### src/rtl/traffic_pkg.sv
// traffic_pkg: shared types and default parameters for the request front end.
// Defines channel FSM states, sense modes and parameter defaults.
package traffic_pkg;

   typedef enum logic [1:0] {
      IDLE    = 2'd0,
      PENDING = 2'd1,
      SERVING = 2'd2
   } chan_state_t;

   typedef enum logic {
      EDGE  = 1'b0,
      LEVEL = 1'b1
   } sense_t;

   localparam int DEF_SYNC_STAGES     = 2;
   localparam int DEF_DEBOUNCE_CYCLES = 8;
   localparam int DEF_WAIT_W          = 16;
   localparam int DEF_MAX_WAIT        = 1000;

endpackage

### src/rtl/request_channel.sv
// request_channel: sync, debounce, trigger, request FSM and wait counter.
// Ports: clock, reset (async low), raw_i, green_i -> req_o, urgent_o, wait_o.
module request_channel
   import traffic_pkg::*;
#(
   parameter sense_t SENSE           = EDGE,
   parameter int     SYNC_STAGES     = DEF_SYNC_STAGES,
   parameter int     DEBOUNCE_CYCLES = DEF_DEBOUNCE_CYCLES,
   parameter int     WAIT_W          = DEF_WAIT_W,
   parameter int     MAX_WAIT        = DEF_MAX_WAIT
) (
   input  logic              clock,
   input  logic              reset,
   input  logic              raw_i,
   input  logic              green_i,
   output logic              req_o,
   output logic              urgent_o,
   output logic [WAIT_W-1:0] wait_o
);

   localparam int DB_W = $clog2(DEBOUNCE_CYCLES + 1);
   localparam logic [DB_W-1:0] DB_LAST = DB_W'(DEBOUNCE_CYCLES - 1);
   localparam logic [WAIT_W-1:0] MAX_W = WAIT_W'(MAX_WAIT);
   localparam logic EDGE_MODE = (SENSE == EDGE);

   logic [SYNC_STAGES-1:0] sync_q, sync_d;
   logic                   c_q, c_d;
   logic                   cp_q;
   logic [DB_W-1:0]        db_q, db_d;
   chan_state_t            state_q, state_d;
   logic                   rearm_q, rearm_d;
   logic [WAIT_W-1:0]      wait_q, wait_d;
   logic                   req_q, req_d;
   logic                   urg_q, urg_d;
   logic                   s;
   logic                   trig;

   assign s      = sync_q[SYNC_STAGES-1];
   assign sync_d = {sync_q[SYNC_STAGES-2:0], raw_i};
   // cp_q holds last cycle's clean level so a rising edge is visible for one cycle
   assign trig   = EDGE_MODE ? (c_q & ~cp_q) : c_q;

   always_comb begin
      db_d = '0;
      c_d  = c_q;
      if (s != c_q) begin
         if (db_q == DB_LAST) begin
            c_d = ~c_q;
         end else begin
            db_d = db_q + 1'b1;
         end
      end
   end

   // Level-sensed channels decide re-request from c at green fall,
   // so rearm only records edge events.
   always_comb begin
      state_d = state_q;
      rearm_d = rearm_q;
      unique case (state_q)
         IDLE: begin
            if (green_i) begin
               state_d = SERVING;
               rearm_d = EDGE_MODE & trig;
            end else if (trig) begin
               state_d = PENDING;
            end
         end
         PENDING: begin
            if (green_i) begin
               state_d = SERVING;
               rearm_d = 1'b0;
            end
         end
         SERVING: begin
            if (!green_i) begin
               state_d = (rearm_q | trig) ? PENDING : IDLE;
               rearm_d = 1'b0;
            end else if (EDGE_MODE & trig) begin
               rearm_d = 1'b1;
            end
         end
         default: begin
            state_d = IDLE;
            rearm_d = 1'b0;
         end
      endcase
   end

   always_comb begin
      wait_d = '0;
      if (state_d == PENDING && state_q == PENDING) begin
         wait_d = (&wait_q) ? wait_q : wait_q + 1'b1;
      end
      req_d = (state_d == PENDING);
      urg_d = (state_d == PENDING) && (wait_d >= MAX_W);
   end

   always_ff @(posedge clock or negedge reset) begin
      if (!reset) begin
         sync_q  <= '0;
         c_q     <= 1'b0;
         cp_q    <= 1'b0;
         db_q    <= '0;
         state_q <= IDLE;
         rearm_q <= 1'b0;
         wait_q  <= '0;
         req_q   <= 1'b0;
         urg_q   <= 1'b0;
      end else begin
         sync_q  <= sync_d;
         c_q     <= c_d;
         cp_q    <= c_q;
         db_q    <= db_d;
         state_q <= state_d;
         rearm_q <= rearm_d;
         wait_q  <= wait_d;
         req_q   <= req_d;
         urg_q   <= urg_d;
      end
   end

   assign req_o    = req_q;
   assign urgent_o = urg_q;
   assign wait_o   = wait_q;

endmodule

### src/rtl/request_conditioner.sv
// request_conditioner: conditions raw pedestrian/turn inputs into requests.
// Ports: raw inputs + green feedback in; requests, urgent flags, waits out.
module request_conditioner
   import traffic_pkg::*;
#(
   parameter int SYNC_STAGES     = DEF_SYNC_STAGES,
   parameter int DEBOUNCE_CYCLES = DEF_DEBOUNCE_CYCLES,
   parameter int WAIT_W          = DEF_WAIT_W,
   parameter int MAX_WAIT        = DEF_MAX_WAIT
) (
   input  logic              clock,
   input  logic              reset,
   input  logic              pedestrian_button_raw,
   input  logic              turn_sensor_raw,
   input  logic              pedestrian_green,
   input  logic              turn_green,
   output logic              pedestrian_button,
   output logic              turn_sensor,
   output logic              pedestrian_urgent,
   output logic              turn_urgent,
   output logic [WAIT_W-1:0] pedestrian_wait,
   output logic [WAIT_W-1:0] turn_wait
);

   request_channel #(
      .SENSE           (EDGE),
      .SYNC_STAGES     (SYNC_STAGES),
      .DEBOUNCE_CYCLES (DEBOUNCE_CYCLES),
      .WAIT_W          (WAIT_W),
      .MAX_WAIT        (MAX_WAIT)
   ) u_ped (
      .clock    (clock),
      .reset    (reset),
      .raw_i    (pedestrian_button_raw),
      .green_i  (pedestrian_green),
      .req_o    (pedestrian_button),
      .urgent_o (pedestrian_urgent),
      .wait_o   (pedestrian_wait)
   );

   request_channel #(
      .SENSE           (LEVEL),
      .SYNC_STAGES     (SYNC_STAGES),
      .DEBOUNCE_CYCLES (DEBOUNCE_CYCLES),
      .WAIT_W          (WAIT_W),
      .MAX_WAIT        (MAX_WAIT)
   ) u_turn (
      .clock    (clock),
      .reset    (reset),
      .raw_i    (turn_sensor_raw),
      .green_i  (turn_green),
      .req_o    (turn_sensor),
      .urgent_o (turn_urgent),
      .wait_o   (turn_wait)
   );

endmodule

### config.mk
export PLATFORM = ihp-sg13g2
export DESIGN_NAME = request_conditioner
export DESIGN_NICKNAME = d
export VERILOG_FILES = /design/src/rtl/traffic_pkg.sv /design/src/rtl/request_channel.sv /design/src/rtl/request_conditioner.sv
export SDC_FILE = /design/constraint.sdc
export NUM_CORES = 1
export LEC_CHECK = 0
export BUFFER_PORTS_ARGS = -buffer_cell sg13g2_buf_4
export CELL_PAD_IN_SITES_DETAIL_PLACEMENT = 0
export CELL_PAD_IN_SITES_GLOBAL_PLACEMENT = 1
export CORE_MARGIN = 22
export CORE_UTILIZATION = 45
export DETAILED_ROUTE_END_ITERATION = 7
export PLACE_DENSITY_LB_ADDON = 0.1
export SLEW_MARGIN = 10
export SYNTH_ARGS = -nofsm -noshare
export SYNTH_HDL_FRONTEND = slang
export SYNTH_SLANG_ARGS = --single-unit
### constraint.sdc
create_clock -name clock -period 1.5 [get_ports clock]
set_clock_uncertainty 0.2 [all_clocks]
set_input_delay 0.075 -clock clock [delete_from_list [all_inputs] [get_ports clock]]
set_output_delay 0.075 -clock clock [all_outputs]
set_load 0.02 [all_outputs]
### Word level (Yosys, flattened, before mapping)

Index checks and enable logic that the tools add are counted.

| word-level totals | value |
|---|---|
| output and inout bits | 36 |
| bits of input ports | 6 |
| logic and storage cells | 85 |
| flip-flop bits (word level) | 57 |

| operators by class | value |
|---|---|
| equality and inequality tests | 15 |
| $lt $le $gt $ge | 2 |
| add/subtract/negate cells | 4 |
| reduce and logical (&&, ||, !) cells | 13 |
| muxes and demuxes | 28 |
| bitwise gates (word level) | 6 |

Operator list:

| operator | count |
|---|---|
| $mux W16 | 4 |
| $add A16 B1 Y16 const B | 2 |
| $ge A16 B10 Y1 const B | 2 |
| $reduce_and A16 Y1 | 2 |
| $mux W2 | 8 |
| $mux W4 | 4 |
| $pmux W2 S3 | 2 |
| $add A4 B1 Y4 const B | 2 |
| $eq A2 B1 Y1 const B | 4 |
| $eq A4 B3 Y1 const B | 2 |
| $mux W1 | 8 |
| $ne A2 B2 Y1 const B | 3 |
| $reduce_and A2 Y1 | 3 |
| $eq A2 B2 Y1 const B | 2 |
| $logic_and A1 B1 Y1 | 4 |
| $logic_not A2 Y1 | 2 |
| $ne A3 B2 Y1 const B | 1 |
| $not A1 Y1 | 3 |
| $pmux W1 S3 | 1 |
| $reduce_and A3 Y1 | 1 |
| $ne A1 B1 Y1 | 2 |
| $ne A2 B1 Y1 const B | 1 |
| $or A1 B1 Y1 | 2 |
| $pmux W1 S2 | 1 |
| other kinds (2) | 2 |

### Depth between registers and ports, before layout

Gate-level depths: netlist of the first run.

| depth | value |
|---|---|
| word-level depth | 11 |
| depth in mapped cells | 7 |
| gate-level depth less buffers | 5 |

### By module

A second synthesis of the first run with hierarchy kept.

| second synthesis, totals | value |
|---|---|
| cell total of the unflattened synthesis | 230 |
| area, all modules | 4,401.6 µm² |

Modules (own cells, without submodules):

| module | sequential area each (µm²) | times used | area each (µm²) | cells an instance |
|---|---|---|---|---|
| request_channel at u_ped | 1,371.7 | 1 | 2,260.6 | 116 |
| request_channel at u_turn | 1,273.7 | 1 | 2,141.0 | 114 |

### Worst setup path after synthesis of the first run

OpenSTA, ideal clock, no wires.

| path | value |
|---|---|
| kind | reg2reg |
| start point | reg u_turn.wait_q[0], in the netlist u_turn.wait_o[0] |
| end point | reg u_turn.wait_q[10], in the netlist u_turn.wait_o[10] |
| slack | 0.050 ns |
| path buffers | 2 |
| period minus slack after synthesis | 1.450 ns |
| required time | 1.173 ns |
| arrival | 1.122 ns |
| library setup time | 0.127 ns |
| stages on the path, launching flop included | 8 |
| cells stage by stage | dfrbpq_1 -> nand4_1 -> nor2_2 -> and4_1 -> buf_8 -> nand2b_2 -> buf_8 -> a21oi_2 |

| on the way | value |
|---|---|
| longest elaborated chain between the ends | 3 |
| elaborated cells between the ends (all ways) | 4 |
| those cells by class | add/sub (1); mux (2); reduce/logical (1) |

Ends and longest elaborated chain:

| what | RTL line | RTL |
|---|---|---|
| start, declared | request_channel.sv:32 | `logic [WAIT_W-1:0] wait_q, wait_d;` |
| start signal, assigned | request_channel.sv:117 | `wait_q <= wait_d;` |
| $add A16 B1 Y16 / $reduce_and A16 Y1 (equally long branches) | request_channel.sv:93 | `wait_d = (&wait_q) ? wait_q : wait_q + 1'b1;` |
| $mux W16 (*) | request_channel.sv:93 |  |
| $mux W16 (*) | request_channel.sv:92 | `if (state_d == PENDING && state_q == PENDING) begin` |
| via u_turn.wait_d[10] | request_channel.sv:32 |  |

The timed path passes the listed nets; every way through them passes the cells marked *.
A chain may end at the register's enable or synchronous reset.

### Final worst setup path of the first run

| path | value |
|---|---|
| start point | reg u_turn.wait_q[2], in the netlist u_turn.wait_o[2] |
| end point | reg u_turn.wait_q[7], in the netlist u_turn.wait_o[7] |

Same word-level chain as after synthesis.

==> results.cfg, run 1 <==
[run_status]
status = finished, violations left
violations = negative hold slack

[sta]
maxSlewHeadroom_pct = 88.72
drv_fanout = 0
worst_pin_slew_ps = 282.8
setup_slack_ps = 70.96
final.period_utilization_pct = 95.27
hold_violations = 1
hold_ws_ps = -0.008743
setup_tns_ps = 0
fmax_mhz = 699.8
slew_viol_final = 0
fin_crit_ps = 1429
setup_viol = 0
grt_setup_unrepaired = yes

[run]
cap_violations = 0

[synth]
synth_top_area_share_pct = 58.67
syn_nets = 241
synth_warnings = 1
synth-seq-cells = 54
netlist_top_cells_area = dfrbpq_1 (59%), a21oi_1 (4.4%), xnor2_1 (4.2%)
yosysUniqueCellTypes = 32
yosysTopAreaCell = dfrbpq_1
syn_avg_cell_area_um2 = 19.19
synth_cells = 235
syn_area_um2 = 4509
ys_seq_area_share_pct = 58.67
synth_common_cells = dfrbpq_1 (54), a21oi_1 (22), nor2_1 (21)
yosysMostFrequentCell = dfrbpq_1
ys.flop_type = dfrbpq_1

[floorplan]
nWellTaps = 0
die_h_um = 144.1
die_area_um2 = 20760
ios = 42
core_um2 = 9812
dieWidth_um = 144.1
rows = 26
start_util_pct = 45.95

[place]
io_buffers = 41
globalplace.congestion = 0.5185
pre_cts_ws_ps = 81.28
dp_hpwl_um = 5756

[pwr]
switchingPower_w = 0.0004866
pwr-share-seq_pct = 74.1
p_leak_nw = 297.0
p_int_w = 0.002468
comb_power_share_pct = 8.1
swShare_pct = 16.47
power.density_nw_per_um2 = 534.2
ir_worst_vdd_mv = 3.691
clkPwrFrac_pct = 17.8

[layout]
fillers = 541
antennaDiodeCount = 0
utilization_pct = 56.38
area_growth_pct = 22.70
final_layout_size_suffix_gt1_share_pct = 22.81
nNetsFinal = 326

[detailed_routing]
avgViaCountPerCell = 5.872
wl_per_cell_um = 23.53
first_iter_violations = 68
highest_layer = Metal4
drt-metal2-wl_um = 4148
antenna_left = 0
drt_pre_antenna_iters = 4
route.vias.total = 1879
routed-wl-metal4_um = 57
drcViolationCount = 0
metal3_length_um = 3324
drt_wl_total_um = 7531

[clock_tree]
cts_tree = built
cts.path.max_buffers = 2
cts.htree.levels = 3
path_clk_slew_ps = 50
cts_root_buffer = buf_4
cts_sinks = 54
cts_buffers = 9
clock_latency_ps = 240

[global_route]
track_usage_pct = 5.227
grt_pass1_vias = 2034
grt_max_degree = 9
grt_pass1_wl_um = 12460
gr-total-overflow = 0
antenna_found_initial = 0

[hold_path]
worstHoldEndpoint = u_turn.sync_q[1]
hp-class = flip-flop to flip-flop
holdPathStages = 0
worstHoldStart = u_turn.sync_q[0]

[setup_path]
worst-r2r-cell-count = 6
worstSetupEndpointType = flip-flop
start_kind = flip-flop
cp_max_fo = 8
rrSetupSlack_ps = 70
worstSetupPathType = flip-flop to flip-flop
timing.rr.end = u_turn.wait_o[7]
cp.arrival_ps = 1340
r2r-start = u_turn.wait_o[2]
worst_ep_required_time_ps = 1410
-- flip-flops by register name (all words and copies together), names as in the netlist --
register	count
u_ped.c_q	1
u_ped.cp_q	1
u_ped.db_q	4
u_ped.rearm_q	1
u_ped.state_q	2
u_ped.sync_q	2
u_ped.urgent_o	1
u_ped.wait_o	16
u_turn.c_q	1
u_turn.db_q	4
u_turn.state_q	2
u_turn.sync_q	2
u_turn.urgent_o	1
u_turn.wait_o	16
-- through the flow --
stage	total power, W	hold WS, ps	area [um^2]	cells
2_1_floorplan	0.002352	-92.77	4509	235
3_3_place_gp	0.002449	-32.84	5255	299
3_5_place_dp	0.002454	-32.60	5255	299
4_1_cts	0.002984	2.528	5478	315
5_1_grt	0.003068	5.981	5532	320
6_report	0.002955	-0.008743	5532	320
-- worst max-delay path by stage --
stage,from,endpoint,slack (ps),cells after the start
after detailed placement,u_turn.wait_o[3],u_turn.wait_o[9],80,6
after floorplan,u_turn.wait_o[0],u_turn.wait_o[10],50,7
after CTS,u_turn.wait_o[3],u_turn.wait_o[9],50,6
after global routing,u_turn.wait_o[2],u_turn.wait_o[11],-20,5
final,u_turn.wait_o[2],u_turn.wait_o[7],70,6
after global placement,u_turn.wait_o[3],u_turn.wait_o[9],90,6
-- timing repair --
action | in CTS | in global routing
resized for setup | 0 | 1
setup endpoints to repair | 0 | 21
setup buffers | 0 | 5
hold endpoints to repair | 30 | 0
hold buffers | 5 | 0
-- cell families (layout without fill, tap and decap cells) --
group | Yosys count | after routing | synth area share (%)
AND/OR/NAND/NOR | 96 | 96 | 19.68
multiplexers | 5 | 5 | 2.012
buffers and inverters | 17 | 102 | 3.018
XOR/XNOR | 18 | 18 | 5.795
flip-flops | 54 | 54 | 58.67
AO/OA/AOI/OAI | 45 | 45 | 10.82
-- area by class of cell --
type / instances / area, um^2 / area share [%]
Multi-Input combinational cell: 164 / 1731 / 31.29
Inverter: 11 / 59.88 / 1.082
Clock buffer: 9 / 130.6 / 2.361
Timing Repair Buffer: 80 / 954.4 / 17.25
Sequential cell: 54 / 2645 / 47.82
Clock inverter: 2 / 10.89 / 0.1968
-- critical path: stages (launching register included) --
cell,delay (ps)
dfrbpq_1,220
nand4_1,210
nor2_2,100
and4_1,270
nand2b_2,70
buf_2,150
a21oi_2,70
-- power groups by stage --
stage	registers (W)	clock network, W	logic [W]
2_1_floorplan	0.00222	0	0.000134
3_3_place_gp	0.00222	0	0.000232
3_5_place_dp	0.00222	0	0.000236
4_1_cts	0.00219	0.000549	0.000246
5_1_grt	0.00220	0.000600	0.000271
6_report	0.00219	0.000527	0.000239
-- routing by layer --
metal	GRT usage, %	up-vias
Metal1	-	1029
Metal2	13.45	836
Metal3	8.119	14
Metal4	0	0
Metal5	0	-
-- layout by cell type (no fill, tap or decap), drive strengths merged --
cell type	Yosys	layout
buf	6	84
nor2	22	22
or2	3	3
a21oi	32	32
nand2	17	17
inv	11	13
a221oi	1	1
or3	1	1
nand2b	5	5
and2	6	6
and4	4	4
nor4	5	5
nand4	3	3
nand3b	3	3
a22oi	3	3
xor2	5	5
nand3	14	14
or4	1	1
xnor2	13	13
dfrbpq	54	54
a21o	4	4
mux2	5	5
nor2b	2	2
dlygate4sd3	0	5
o21ai	5	5
and3	1	1
nor3	9	9
Power figures use the tool's default switching activity.
==> run 2, diff against run 1 <==
--- a/config.mk
+++ b/config.mk
@@ -9,7 +9,7 @@
 export CELL_PAD_IN_SITES_DETAIL_PLACEMENT = 0
 export CELL_PAD_IN_SITES_GLOBAL_PLACEMENT = 1
 export CORE_MARGIN = 22
-export CORE_UTILIZATION = 45
+export CORE_UTILIZATION = 33
 export DETAILED_ROUTE_END_ITERATION = 7
 export PLACE_DENSITY_LB_ADDON = 0.1
 export SLEW_MARGIN = 10
==> run 2 against run 1 <==
Net effect:
- the run now ends clean
- sequential power hardly changed
- first-iteration DRC count is 38% lower
- die area is 25% higher
- critical endpoint is now u_ped.wait_o[14]
- total power is 0.37% higher
- sequential share of layout area is 0.36 points lower
- final area is 0.75% higher
- core utilization is 14 points lower
- global-route usage is 0.61 points lower
- worst hold slack hardly changed
- setup slack better by 43 ps
- flip-flop and latch count stayed put
- cell count is 0.94% higher
==> results.cfg, run 2 (synthesis results as in run 1) <==
[detailed_routing]
wl_per_cell_um = 25.51
route.vias.total = 1902
drt_wl_total_um = 8240
drt_pre_antenna_iters = 4
avgViaCountPerCell = 5.889
antenna_left = 0
drcViolationCount = 0
first_iter_violations = 42

[floorplan]
core_um2 = 13230
die_area_um2 = 25890
dieWidth_um = 160.9
die_h_um = 160.9
rows = 30
start_util_pct = 34.09
ios = 42
nWellTaps = 0

[clock_tree]
cts_tree = built
cts.path.max_buffers = 2
cts.htree.levels = 3
path_clk_slew_ps = 50
cts_sinks = 54
cts_root_buffer = buf_4
cts_buffers = 9
clock_latency_ps = 240

[global_route]
gr-total-overflow = 0
grt_pass1_wl_um = 13540
grt_pass1_vias = 2135
antenna_found_initial = 0
grt_max_degree = 9
track_usage_pct = 4.613

[sta]
slew_viol_final = 0
fin_crit_ps = 1386
fmax_mhz = 721.4
setup_tns_ps = 0
drv_fanout = 0
worst_pin_slew_ps = 298.1
final.period_utilization_pct = 92.42
setup_slack_ps = 113.8
hold_violations = 0
maxSlewHeadroom_pct = 88.11
setup_viol = 0

[setup_path]
cp_max_fo = 5
start_kind = flip-flop
worstSetupEndpointType = flip-flop
worst_ep_required_time_ps = 1420
cp.arrival_ps = 1310
worstSetupPathType = flip-flop to flip-flop

[hold_path]
hp-class = flip-flop to flip-flop

[layout]
area_growth_pct = 23.62
instances_no_fill = 323
layout_common_cells = dfrbpq_1 (54), buf_4 (52), buf_1 (27), a21oi_1 (22), nor2_1 (20)
antennaDiodeCount = 0
final_layout_size_suffix_gt1_share_pct = 22.91
nNetsFinal = 329
final_area_um2 = 5574
final_common_cell = dfrbpq_1

[place]
io_buffers = 41
placement.cell_area_um2 = 5294
dp_cells = 303
pre_cts_ws_ps = 109.2
dp_hpwl_um = 6286
globalplace.congestion = 0.4984

[run]
cap_violations = 0

[run_status]
status = complete, no violations

[pwr]
p_leak_nw = 505.7
ir_worst_vdd_mv = 6.061
power_w = 0.002966
power.density_nw_per_um2 = 532.1
[run 2: final timing paths]
check | start | to | slack [ps] | depth (start not counted)
worst max-delay path | u_ped.wait_o[6] | u_ped.wait_o[14] | 110 | 7
worst min-delay path | u_ped.sync_q[0] | u_ped.sync_q[1] | 0.3 | 0
worst max register to register | u_ped.wait_o[6] | u_ped.wait_o[14] | 110 | 7
worst min register to register | u_ped.sync_q[0] | u_ped.sync_q[1] | 0.3 | 0
max in group asynchronous | reset | u_ped.state_q[0] | 500 | 4
min in group asynchronous | reset | u_turn.wait_o[3] | 210 | 2
[run 2: timing repair]
item | CTS | global route
endpoints found under the hold margin | 24 | 0
hold buffers | 6 | 0
setup endpoints to repair | 0 | 5
setup buffers | 0 | 3
resized for setup | 0 | 1
[run 2: critical path, cell delays in order, from the launching register on]
cell and delay [ps]:
dfrbpq_1 230, nand4_1 140, buf_4 110, buf_1 100, nor4_2 210, nand2_1 120, nor3_1 100, nor3_1 60
[run 2: area by class of cell]
class,instances,area (um^2)
clock buffers,9,130.6
clock inverters,2,10.89
fillers,817,7653
inverters,11,59.88
multi-input cells,164,1731
flip-flops and latches,54,2645
repair buffers,83,996.1
[run 2: per-stage QoR]
stage                     utilization, %  hold slack [ps]
after detailed placement           40.03           -32.87
after floorplan                        -           -92.77
after global routing               42.14            10.60
final                              42.14           0.3474
after CTS                          41.84           0.7246
after global placement             40.03           -32.65
[run 2: power breakdown]
part,total [W],switching (W),internal (W)
Sequential,0.00219,0.0000671,0.00212
Clock,0.000535,0.000309,0.000226
Combinational,0.000243,0.000120,0.000122
Total,0.00297,0.000497,0.00247
[run 2: routing by layer]
layer   up-vias  GRT usage [%]  wire length (um)
Metal5        -              0                 0
Metal4        0              0                31
Metal3       11          7.833              3890
Metal2      855          10.96              4318
Metal1     1036              -                 -
==> run 3, diff against run 2 <==
--- a/config.mk
+++ b/config.mk
@@ -8,7 +8,7 @@
 export BUFFER_PORTS_ARGS = -buffer_cell sg13g2_buf_4
 export CELL_PAD_IN_SITES_DETAIL_PLACEMENT = 0
 export CELL_PAD_IN_SITES_GLOBAL_PLACEMENT = 1
-export CORE_MARGIN = 22
+export CORE_MARGIN = 20
 export CORE_UTILIZATION = 33
 export DETAILED_ROUTE_END_ITERATION = 7
 export PLACE_DENSITY_LB_ADDON = 0.1
==> run 3 against run 2 <==
Net effect:
- core utilization increased by 0.33 points
- non-clock buffer count increased by 6
- critical path depth did not move
- maximum frequency shrank 4.0%
- clock power down 3%
- total power is 0.44% lower
- sequential power about the same
- wire length fell by 6.7%
- via count is 2.6% lower
- largest cell class unchanged
==> results.cfg, run 3 (synthesis results as in run 1) <==
[layout]
antennaDiodeCount = 0
layout_common_cells = dfrbpq_1 (53), buf_4 (52), buf_1 (34), a21oi_1 (22), nor2_1 (21)
final_layout_size_suffix_gt1_share_pct = 22.19
instances_no_fill = 329
nNetsFinal = 335
final_common_cell = dfrbpq_1
area_growth_pct = 24.59
final_area_um2 = 5617

[sta]
fmax_mhz = 692.3
setup_viol = 0
worst_pin_slew_ps = 336.7
maxSlewHeadroom_pct = 86.57
drv_fanout = 0
slew_viol_final = 0
grt_setup_unrepaired = no
hold_violations = 0
final.period_utilization_pct = 96.30
setup_tns_ps = 0
fin_crit_ps = 1444

[run]
cap_violations = 0

[setup_path]
cp_slowest_cell = dfrbpq_1
critPathTopFamily = simple AND/OR/NAND/NOR gates
crit_top_cell = buf_1
worstSetupPathType = flip-flop to flip-flop
crit_buf_inv = 2
worstSetupEndpointType = flip-flop
worst_ep_required_time_ps = 1410
cp_max_fo = 5
start_kind = flip-flop
cp.arrival_ps = 1360
crit_path_max_incr_delay_ps = 230
crit_chain = nand3_1 -> buf_1 -> buf_1 -> nor4_1 -> mux2_1 -> a22oi_1 -> o21ai_1
rrSetupSlack_ps = 60

[place]
dp_hpwl_um = 5999
dp_cells = 307
io_buffers = 41
placement.cell_area_um2 = 5318
globalplace.congestion = 0.4889

[clock_tree]
cts.htree.levels = 3
clock_latency_ps = 240
cts.path.max_buffers = 2
cts_root_buffer = buf_4
cts_sinks = 54
path_clk_slew_ps = 50
cts_buffers = 9
cts_tree = built

[floorplan]
dieWidth_um = 156.9
start_util_pct = 34.09
ios = 42
core_um2 = 13230
die_area_um2 = 24610
rows = 30
die_h_um = 156.9
nWellTaps = 0

[global_route]
gr-total-overflow = 0
grt_max_degree = 9
grt_pass1_vias = 2015
track_usage_pct = 4.545
grt_pass1_wl_um = 12480
antenna_found_initial = 0

[detailed_routing]
drt_pre_antenna_iters = 4
drt_wl_total_um = 7692
first_iter_violations = 74
wl_per_cell_um = 23.38
avgViaCountPerCell = 5.632
drcViolationCount = 0
antenna_left = 0
route.vias.total = 1853

[pwr]
p_leak_nw = 501.8
ir_worst_vdd_mv = 4.602
power_w = 0.002953
power.density_nw_per_um2 = 525.7

[run_status]
status = complete, no violations

[hold_path]
hp-class = flip-flop to flip-flop
-- run 3: cell types whose count changed in the layout (fill, tap and decap cells not counted) --
cell           before  now
buf_1              27   34
buf_2               6    5
buf_8               1    0
dfrbpq_1           54   53
dfrbpq_2            0    1
dlygate4sd3_1       6    7
nor2_1             20   21
nor2_2              2    1
nor4_1              4    3
nor4_2              1    2
-- run 3: final timing paths --
path,from,to,cells after the start
hold reg to reg,u_ped.c_q,u_ped.cp_q,0
setup reg to reg,u_ped.wait_o[1],u_ped.urgent_o,7
max in group asynchronous,reset,u_ped.urgent_o,4
hold / removal,u_ped.c_q,u_ped.cp_q,0
min in group asynchronous,reset,u_turn.wait_o[11],2
setup / recovery,u_ped.wait_o[1],u_ped.urgent_o,7
-- run 3: what timing repair did --
action / CTS / global route
setup buffers: 0 / 4
endpoints found under the hold margin: 25 / 0
gates resized for setup: 0 / 2
setup endpoints to repair: 0 / 8
hold buffers: 7 / 0
-- run 3: cell type report --
type | instances | area [um^2]
clock buffer | 9 | 130.6
clock inverter | 2 | 10.89
fill | 820 | 7610
inverter | 11 | 59.88
multi-input combinational | 164 | 1738
sequential | 54 | 2647
timing repair buffer | 89 | 1031
-- run 3: report_power, final --
group          switching, W  internal (W)  total (W)
logic              0.000117      0.000125   0.000242
registers         0.0000679       0.00212    0.00219
clock network      0.000294      0.000225   0.000520
-- run 3: routing by layer --
layer | track usage (%) | vias to the layer above | wire (um)
Metal1 | - | 1048 | -
Metal2 | 10.77 | 799 | 4142
Metal3 | 7.739 | 6 | 3529
Metal4 | 0 | 0 | 19
Metal5 | 0 | - | 0
-- run 3: metrics by stage --
| stage | util [%] | hold WS (ps) | worst slack (ps) |
|---|---|---|---|
| 2_1_floorplan | - | -92.77 | 50.28 |
| 3_3_place_gp | 40.21 | -32.78 | 74.29 |
| 3_5_place_dp | 40.21 | -32.30 | 72.82 |
| 4_1_cts | 42.14 | 55.12 | 47.31 |
| 5_1_grt | 42.47 | 62.31 | 1.974 |
| 6_report | 42.47 | 52.29 | 55.56 |
